$ cat src/rtl/fetch_if.sv
// Fetch-stage bus bundle: instruction-memory read port, redirect/stall
// inputs from later stages, and the decoded head-instruction outputs.
//   master : the fetch unit (drives imem_req/addr and the head outputs)
//   slave  : the surrounding pipeline + instruction ROM
interface fetch_if #(
    parameter int INSTR_W = 32,
    parameter int ADDR_W  = 16
);
    logic               imem_req;
    logic [ADDR_W-1:0]  imem_addr;
    logic [INSTR_W-1:0] imem_rdata;
    logic               stall;
    logic               jump_taken;
    logic [ADDR_W-1:0]  jump_target;
    logic               instr_valid;
    logic [INSTR_W-1:0] instr;
    logic [ADDR_W-1:0]  pc_out;
    logic [1:0]         instruction_type;
    logic [1:0]         func;
    logic               imm;
    logic               vector;
    logic               halted;

    modport master (
        output imem_req, imem_addr,
        input  imem_rdata,
        input  stall, jump_taken, jump_target,
        output instr_valid, instr, pc_out, instruction_type, func, imm, vector, halted
    );

    modport slave (
        input  imem_req, imem_addr,
        output imem_rdata,
        output stall, jump_taken, jump_target,
        input  instr_valid, instr, pc_out, instruction_type, func, imm, vector, halted
    );
endinterface

$ cat src/rtl/fetch_unit.sv
// Instruction fetch stage.
// Keeps the PC, reads a 1-cycle-latency synchronous ROM and buffers the
// returned words in a 2-entry prefetch FIFO. The FIFO head is presented
// with its decoded fields.
// Ports:
//   clk  : clock, rising edge
//   rst  : asynchronous active-low reset
//   bus  : fetch_if.master (imem read port, stall/redirect, head outputs)
module fetch_unit #(
    parameter int INSTR_W  = 32,
    parameter int ADDR_W   = 16,
    parameter int RESET_PC = 0,
    parameter int PC_INC   = 1
) (
    input  logic    clk,
    input  logic    rst,
    fetch_if.master bus
);
    typedef enum logic [1:0] {S_BOOT, S_RUN, S_HALT} state_t;

    state_t             r_state, w_state_nxt;
    logic [ADDR_W-1:0]  r_pc, r_req_addr;
    logic               r_inflight;
    logic [1:0]         r_cnt;
    logic [INSTR_W-1:0] r_data0, r_data1;  // entry 0 is the head
    logic [ADDR_W-1:0]  r_addr0, r_addr1;

    logic               w_valid, w_pop, w_run, w_redirect, w_push, w_halt_pop, w_req;
    logic [2:0]         w_credit;
    logic [ADDR_W-1:0]  w_addr;
    logic [1:0]         w_n_cnt;
    logic [INSTR_W-1:0] w_n_d0, w_n_d1, w_instr;
    logic [ADDR_W-1:0]  w_n_a0, w_n_a1;

    assign w_valid    = (r_cnt != 2'd0);
    assign w_pop      = w_valid & ~bus.stall;
    assign w_run      = (r_state == S_RUN);
    assign w_redirect = w_run & bus.jump_taken;
    // Response is dropped on a redirect; in HALT nothing is accepted.
    assign w_push     = w_run & r_inflight & ~bus.jump_taken;
    assign w_halt_pop = w_run & ~bus.jump_taken & w_pop &
                        (r_data0[INSTR_W-1 -: 2] == 2'b11);

    // Credit: queued + outstanding after this cycle's pop must leave a slot.
    // pop implies r_cnt>=1, so this never underflows.
    assign w_credit = {1'b0, r_cnt} + {2'b0, r_inflight} - {2'b0, w_pop};
    assign w_req    = w_redirect | (w_run & (w_credit < 3'd2));
    assign w_addr   = w_redirect ? bus.jump_target : r_pc;

    always_comb begin
        w_state_nxt = r_state;
        case (r_state)
            S_BOOT:  w_state_nxt = S_RUN;
            S_RUN:   if (w_halt_pop) w_state_nxt = S_HALT;
            S_HALT:  w_state_nxt = S_HALT;
            default: w_state_nxt = S_BOOT;
        endcase
    end

    // FIFO next state: pop shifts entry 1 into the head, then the push
    // lands in the first free slot. Redirect/halt flush overrides both.
    always_comb begin
        w_n_d0  = r_data0;
        w_n_a0  = r_addr0;
        w_n_d1  = r_data1;
        w_n_a1  = r_addr1;
        w_n_cnt = r_cnt;
        if (w_pop) begin
            w_n_d0  = r_data1;
            w_n_a0  = r_addr1;
            w_n_cnt = r_cnt - 2'd1;
        end
        if (w_push) begin
            if (w_n_cnt == 2'd0) begin
                w_n_d0 = bus.imem_rdata;
                w_n_a0 = r_req_addr;
            end else begin
                w_n_d1 = bus.imem_rdata;
                w_n_a1 = r_req_addr;
            end
            w_n_cnt = w_n_cnt + 2'd1;
        end
        if (w_redirect || w_halt_pop) w_n_cnt = 2'd0;
    end

    always_ff @(posedge clk or negedge rst) begin
        if (!rst) begin
            r_state    <= S_BOOT;
            r_pc       <= ADDR_W'(RESET_PC);
            r_req_addr <= '0;
            r_inflight <= 1'b0;
            r_cnt      <= 2'd0;
            r_data0    <= '0;
            r_data1    <= '0;
            r_addr0    <= '0;
            r_addr1    <= '0;
        end else begin
            r_state    <= w_state_nxt;
            r_inflight <= w_req;
            r_cnt      <= w_n_cnt;
            r_data0    <= w_n_d0;
            r_data1    <= w_n_d1;
            r_addr0    <= w_n_a0;
            r_addr1    <= w_n_a1;
            if (w_req) begin
                r_pc       <= w_addr + ADDR_W'(PC_INC);
                r_req_addr <= w_addr;
            end
        end
    end

    a_no_overflow: assert property (@(posedge clk) disable iff (!rst)
        !(w_push && !w_pop && r_cnt == 2'd2));

    // Head outputs are zero whenever the FIFO is empty.
    assign w_instr              = w_valid ? r_data0 : '0;
    assign bus.imem_req         = w_req;
    assign bus.imem_addr        = w_addr;
    assign bus.instr_valid      = w_valid;
    assign bus.instr            = w_instr;
    assign bus.pc_out           = w_valid ? r_addr0 : '0;
    assign bus.instruction_type = w_instr[INSTR_W-1 -: 2];
    assign bus.func             = w_instr[INSTR_W-3 -: 2];
    assign bus.imm              = w_instr[INSTR_W-5];
    assign bus.vector           = w_instr[INSTR_W-6];
    assign bus.halted           = (r_state == S_HALT);
endmodule

$ cat src/flat_wrapper.sv
// flat-port wrapper written by rule: the top's interface ports become plain ports
module fetch_unit_flat 
#(
    parameter int INSTR_W  = 32,
    parameter int ADDR_W   = 16,
    parameter int RESET_PC = 0,
    parameter int PC_INC   = 1
)
  (clk, rst, bus_imem_req, bus_imem_addr, bus_imem_rdata, bus_stall, bus_jump_taken, bus_jump_target, bus_instr_valid, bus_instr, bus_pc_out, bus_instruction_type, bus_func, bus_imm, bus_vector, bus_halted);
  fetch_if #(.INSTR_W(INSTR_W), .ADDR_W(ADDR_W)) bus_i ();
  input  logic clk;
  input  logic rst;
  output wire logic [$bits(bus_i.imem_req)-1:0] bus_imem_req;
  output wire logic [$bits(bus_i.imem_addr)-1:0] bus_imem_addr;
  input wire logic [$bits(bus_i.imem_rdata)-1:0] bus_imem_rdata;
  input wire logic [$bits(bus_i.stall)-1:0] bus_stall;
  input wire logic [$bits(bus_i.jump_taken)-1:0] bus_jump_taken;
  input wire logic [$bits(bus_i.jump_target)-1:0] bus_jump_target;
  output wire logic [$bits(bus_i.instr_valid)-1:0] bus_instr_valid;
  output wire logic [$bits(bus_i.instr)-1:0] bus_instr;
  output wire logic [$bits(bus_i.pc_out)-1:0] bus_pc_out;
  output wire logic [$bits(bus_i.instruction_type)-1:0] bus_instruction_type;
  output wire logic [$bits(bus_i.func)-1:0] bus_func;
  output wire logic [$bits(bus_i.imm)-1:0] bus_imm;
  output wire logic [$bits(bus_i.vector)-1:0] bus_vector;
  output wire logic [$bits(bus_i.halted)-1:0] bus_halted;
  assign bus_imem_req = bus_i.imem_req;
  assign bus_imem_addr = bus_i.imem_addr;
  assign bus_i.imem_rdata = bus_imem_rdata;
  assign bus_i.stall = bus_stall;
  assign bus_i.jump_taken = bus_jump_taken;
  assign bus_i.jump_target = bus_jump_target;
  assign bus_instr_valid = bus_i.instr_valid;
  assign bus_instr = bus_i.instr;
  assign bus_pc_out = bus_i.pc_out;
  assign bus_instruction_type = bus_i.instruction_type;
  assign bus_func = bus_i.func;
  assign bus_imm = bus_i.imm;
  assign bus_vector = bus_i.vector;
  assign bus_halted = bus_i.halted;
  fetch_unit #(.INSTR_W(INSTR_W), .ADDR_W(ADDR_W), .RESET_PC(RESET_PC), .PC_INC(PC_INC)) u_core (.clk(clk), .rst(rst), .bus(bus_i));
endmodule
$ cat config.mk
export PLATFORM = ihp-sg13g2
export DESIGN_NAME = fetch_unit_flat
export DESIGN_NICKNAME = d
export VERILOG_FILES = /design/src/rtl/fetch_if.sv /design/src/rtl/fetch_unit.sv /design/src/flat_wrapper.sv
export SDC_FILE = /design/constraint.sdc
export NUM_CORES = 1
export LEC_CHECK = 0
export BUFFER_PORTS_ARGS = -buffer_cell sg13g2_buf_4
export CAP_MARGIN = 25
export CORE_AREA = 24 24 167 170
export DETAILED_ROUTE_END_ITERATION = 12
export DIE_AREA = 0 0 191 194
export PLACE_DENSITY = 0.94
export SYNTH_ARGS = -nofsm -noshare
export SYNTH_HDL_FRONTEND = slang
export SYNTH_SLANG_ARGS = --single-unit
$ cat constraint.sdc
create_clock -name clk -period 2.6 [get_ports clk]
set_input_delay 0.39 -clock clk [delete_from_list [all_inputs] [get_ports clk]]
set_output_delay 0.39 -clock clk [all_outputs]
set_load 0.03 [all_outputs]
=== After elaboration in Yosys (flattened, before gate mapping) ===
Index checks and enable logic that the tools add are counted.

* Register bits after elaboration: 133
* Output and inout bits: 73
* Logic and storage cells: 50

* Add/sub/neg operators: 5
* Magnitude comparators: 1
* Eq/ne operators: 4
* Muxes and demuxes: 14
* Bitwise operators: 12
* Reductions and logical operators: 5

{| class="wikitable"
|+ Operators with widths
! operator !! number
|-
| $mux W32 || 4
|-
| $mux W16 || 5
|-
| $add A16 B1 Y16 const B || 1
|-
| $and A1 B1 Y1 || 8
|-
| $mux W2 || 4
|-
| $pmux W2 S3 || 1
|-
| $eq A2 B2 Y1 const B || 2
|-
| $logic_not A2 Y1 || 2
|-
| $add A2 B1 Y3 || 1
|-
| $lt A3 B2 Y1 const B || 1
|-
| $not A1 Y1 || 3
|-
| $sub A3 B1 Y3 || 1
|-
| $add A2 B1 Y2 const B || 1
|-
| $eq A2 B1 Y1 const B || 1
|-
| $ne A2 B2 Y1 const B || 1
|-
| $reduce_and A2 Y1 || 1
|-
| $reduce_bool A2 Y1 || 1
|-
| $sub A2 B1 Y2 const B || 1
|-
| $logic_or A1 B1 Y1 || 1
|-
| $or A1 B1 Y1 || 1
|}

=== Longest topological paths before layout ===
* Word-level depth: 6
* Depth in mapped cells: 9
* Gate-level depth less buffers: 6

=== Worst setup path before layout ===
Ideal clock, no wire load.

* Path type: input to output
* From: input bus_jump_taken
* To: output bus_imem_addr[11]
* Data arrival time: 1.081 ns
* Required time: 2.210 ns
* Slack: 1.129 ns
* Stages: 5
* Path through: nand3b_1 -> buf_4 -> buf_4 -> buf_8 -> o21ai_1

* Word-level cells in the longest chain between the ends: 2

{| class="wikitable"
|+ Ends and longest elaborated chain
! item !! RTL line !! text
|-
| start: declaration || flat_wrapper.sv:17 || <nowiki>input wire logic [$bits(bus_i.jump_taken)-1:0] bus_jump_taken;</nowiki>
|-
| $and A1 B1 Y1 || fetch_unit.sv:38 || <nowiki>assign w_redirect = w_run & bus.jump_taken;</nowiki>
|-
| $mux W16 || fetch_unit.sv:48 || <nowiki>assign w_addr = w_redirect ? bus.jump_target : r_pc;</nowiki>
|-
| end: declaration || flat_wrapper.sv:14 || <nowiki>output wire logic [$bits(bus_i.imem_addr)-1:0] bus_imem_addr;</nowiki>
|}

Every way passes these cells.

=== Worst setup path after layout ===
* From: register u_core.r_state[0]
* To: output bus_imem_addr[11]

* Word-level cells in the longest chain between the ends: 3

{| class="wikitable"
|+ Ends and longest elaborated chain
! item !! RTL line !! text
|-
| start: declaration || fetch_unit.sv:21 || <nowiki>state_t r_state, w_state_nxt;</nowiki>
|-
| start signal: assignment || fetch_unit.sv:98 || <nowiki>r_state <= w_state_nxt;</nowiki>
|-
| $eq A2 B1 Y1 || fetch_unit.sv:37 || <nowiki>assign w_run = (r_state == S_RUN);</nowiki>
|-
| $and A1 B1 Y1 || fetch_unit.sv:38 ||
|-
| $mux W16 || fetch_unit.sv:48 ||
|}

Every way passes these cells.

==> impl_metrics.json <==
{
  "worst_path_largest_cell_delay_ns": 0.24,
  "overflow": 0,
  "worst_hold_path_type": "input port to flip-flop",
  "cts.root.buffer_cell": "buf_8",
  "clock_buffer_depth": 3,
  "critical_path.cell_chain": "nand3b_1, buf_1, buf_1, o21ai_1, buf_4",
  "synth.cell_area_um2": 12100,
  "ys_seq_elements": 133,
  "timing.max_slew.rel_slack": 0.873,
  "final.period_utilization": 0.770,
  "cts_made_buffers": 49,
  "postCtsSetupRepairBufs": 0,
  "max-cap-violations": 0,
  "hold_ws_ns": 0.218,
  "net-switching-power_mw": 0.822,
  "crit_type": "flip-flop to output port",
  "post-route-min-period_ns": 2.00,
  "synth_cell_types": 32,
  "syn_nets": 627,
  "buffer_ports.inserted": 124,
  "finalNetCount": 827,
  "gp_congestion": 0.572,
  "syn_to_final_growth_pct": 26.7,
  "synth_seq_area_share": 0.540,
  "timing.critical_path.mode_cell": "buf_1",
  "post_route_cells_drive_above_1_share": 0.230,
  "clock_power_share": 0.469,
  "final_antenna_net_count": 0,
  "synth_top_cells_by_area": "dfrbpq_1 (54%), mux2_1 (21%), nor2b_1 (4.8%)",
  "first_pass_grt_wire_length_um": 39400,
  "startpoint_type": "flip-flop",
  "cts_resized": 0,
  "post-synth-top-area-fraction": 0.540,
  "clkSinkCount": 133,
  "place_hpwl_um": 19200,
  "design.core.area_um2": 19900,
  "p_per_area_nw_per_um2": 359,
  "synth_cells": 575,
  "crit_path_top_delay_cell": "o21ai_1",
  "cellLeakagePower_nw": 447,
  "detail_route.wirelength_um": 25600,
  "placementRows": 37,
  "wire_per_inst_um": 32.9,
  "worst_slew_pin_slew_ns": 0.319,
  "p_int_mw": 4.66,
  "p_comb_frac": 0.023,
  "avgViaCountPerCell": 6.44,
  "floorplan.initialDensity": 0.605,
  "synth_largest_area_cell": "dfrbpq_1",
  "final_hold_viol_count": 0,
  "grt_use_total": 0.0946,
  "pin_count": 125,
  "final_number_of_setup_violating_endpoints": 0,
  "clock-skew-final_ns": 0.00914,
  "htree_num_levels": 5,
  "outcome": "finished, violations left",
  "yosys_warnings": 1,
  "finish.utilization": 0.767,
  "clkSlewWorstSetupHoldPaths_ns": 0.02,
  "cts_hold_repair.buffers": 0,
  "rsz_0062_raised_after_global_routing": "no",
  "ys_top_cells_by_count": "mux2_1 (141), dfrbpq_1 (133), nor2b_1 (64)",
  "grt_max_degree": 17,
  "dieHeight_um": 194,
  "die-area_um2": 37100,
  "diodes": 0,
  "synth_most_common_cell": "mux2_1",
  "post_synth.cell_area_avg_um2": 21.0,
  "dominantRegCellSynth": "dfrbpq_1",
  "data_arrival_time_at_the_worst_slack_endpoint_ns": 1.61,
  "well_tap_count": 0,
  "totalPowerFinal_mw": 5.48,
  "cts_tree": "built",
  "fp.dieW_um": 191,
  "detail_route.drc_violations": 0,
  "drt-pass1-iter-count": 4,
  "via_count_of_the_first_global_routing_pass": 5385,
  "vias": 5011,
  "finalMaxSlewViolations": 0,
  "finalSetupTns_ns": 0,
  "timing.critical_path.to_type": "output port",
  "critical_path_required_ns": 2.21,
  "fanout_violations": 1,
  "drtIter0Drc": 280,
  "worst-path-max-fanout": 8,
  "pwr-share-seq": 0.507,
  "fillCellCount": 685,
  "power.share.switching": 0.150,
  "grt_antenna_before_repair": 0,
  "violations": "fanout limit",
  "fmax_ghz": 0.499,
  "maximum_vdd_drop_v": 0.00410,
  "insertion_delay_ns": 0.37
}
layout make-up:
class	instances	area (um^2)	area share
flip-flops and latches	133	6520	0.426
multi-input cells	377	4820	0.315
repair buffers	195	2320	0.152
clock buffers	49	1500	0.0984
inverters	19	105	0.00689
clock inverters	5	27.2	0.00178
per-stage QoR:
stage	instances	instance area (um^2)	setup slack, ns
CTS	778	15300	0.595
global placement	724	13800	0.875
floorplan	575	12100	1.13
finish	778	15300	0.597
detailed placement	724	13800	0.769
global route	778	15300	0.480
worst max-delay path: cells and delay by family (launching register included):
kind / cells / cell delay [ns]
simple gates: 1 / 0.20
flops: 1 / 0.23
compound gates: 1 / 0.24
buf+inv: 3 / 0.58
state kept, by name, summed over array words and instances (netlist names):
register / count
u_core.r_state: 2
u_core.r_data0: 32
u_core.r_data1: 32
u_core.r_addr1: 16
u_core.r_addr0: 16
u_core.r_cnt: 2
u_core.r_inflight: 1
u_core.r_req_addr: 16
u_core.r_pc: 16
kinds of logic (layout without fill, tap and decap cells):
group | Yosys count | count (layout) | share of synthesized area
and+or+nand+nor | 151 | 151 | 0.112
muxes | 142 | 142 | 0.214
DFF | 133 | 133 | 0.540
AOI/OAI and AO/OA | 69 | 69 | 0.0558
buffers and inverters | 65 | 268 | 0.0606
xor gates and xnor gates | 15 | 15 | 0.0181
cells in the final DEF (no fill, tap or decap):
cell type,instances
mux2_1,141
dfrbpq_1,133
buf_4,124
buf_1,70
nor2b_1,64
a21oi_1,47
buf_8,33
nor2_1,29
inv_1,23
nand2_1,22
buf_16,16
xnor2_1,13
o21ai_1,11
nand3_1,9
nand4_1,7
a221oi_1,6
and3_1,5
nor3_1,4
a21o_1,3
nor2b_2,2
a22oi_1,2
and4_1,2
or4_1,2
xor2_1,2
nand3b_1,1
mux2_2,1
nor2_2,1
nand2b_1,1
inv_2,1
or3_1,1
and2_1,1
buf_2,1
routing by layer:
metal	part of all wire	up-vias	global-route usage	wire length [um]
Metal5	0	-	0	0
Metal4	0.020	0	0.00209	510
Metal3	0.43	94	0.142	11100
Metal2	0.55	2427	0.247	14000
Metal1	-	2490	-	-
power by group through the flow:
stage               Combinational (mW)  Clock, mW  Sequential (mW)
global route                     0.139       2.69             2.78
finish                           0.129       2.57             2.78
CTS                              0.129       2.58             2.78
floorplan                       0.0277          0             2.80
global placement                 0.122          0             2.80
detailed placement               0.127          0             2.80
final timing paths:
path	startpoint	to	slack, ns	cells after the start
hold / removal	bus_imem_rdata[22]	u_core.r_data0[22]$_DFF_PN0_	0.22	2
hold reg to reg	u_core.r_pc[4]$_DFFE_PN0P_	u_core.r_pc[4]$_DFFE_PN0P_	0.31	2
setup / recovery	u_core.r_state[0]$_DFFE_PN0P_	bus_imem_addr[11]	0.60	5
setup reg to reg	u_core.r_state[0]$_DFFE_PN0P_	u_core.r_data1[10]$_DFFE_PN0P_	0.81	6
min in group asynchronous	rst	u_core.r_pc[11]$_DFFE_PN0P_	0.25	1
max in group asynchronous	rst	u_core.r_addr1[4]$_DFFE_PN0P_	1.58	4
No activity file was read; power rests on OpenSTA's default activity.
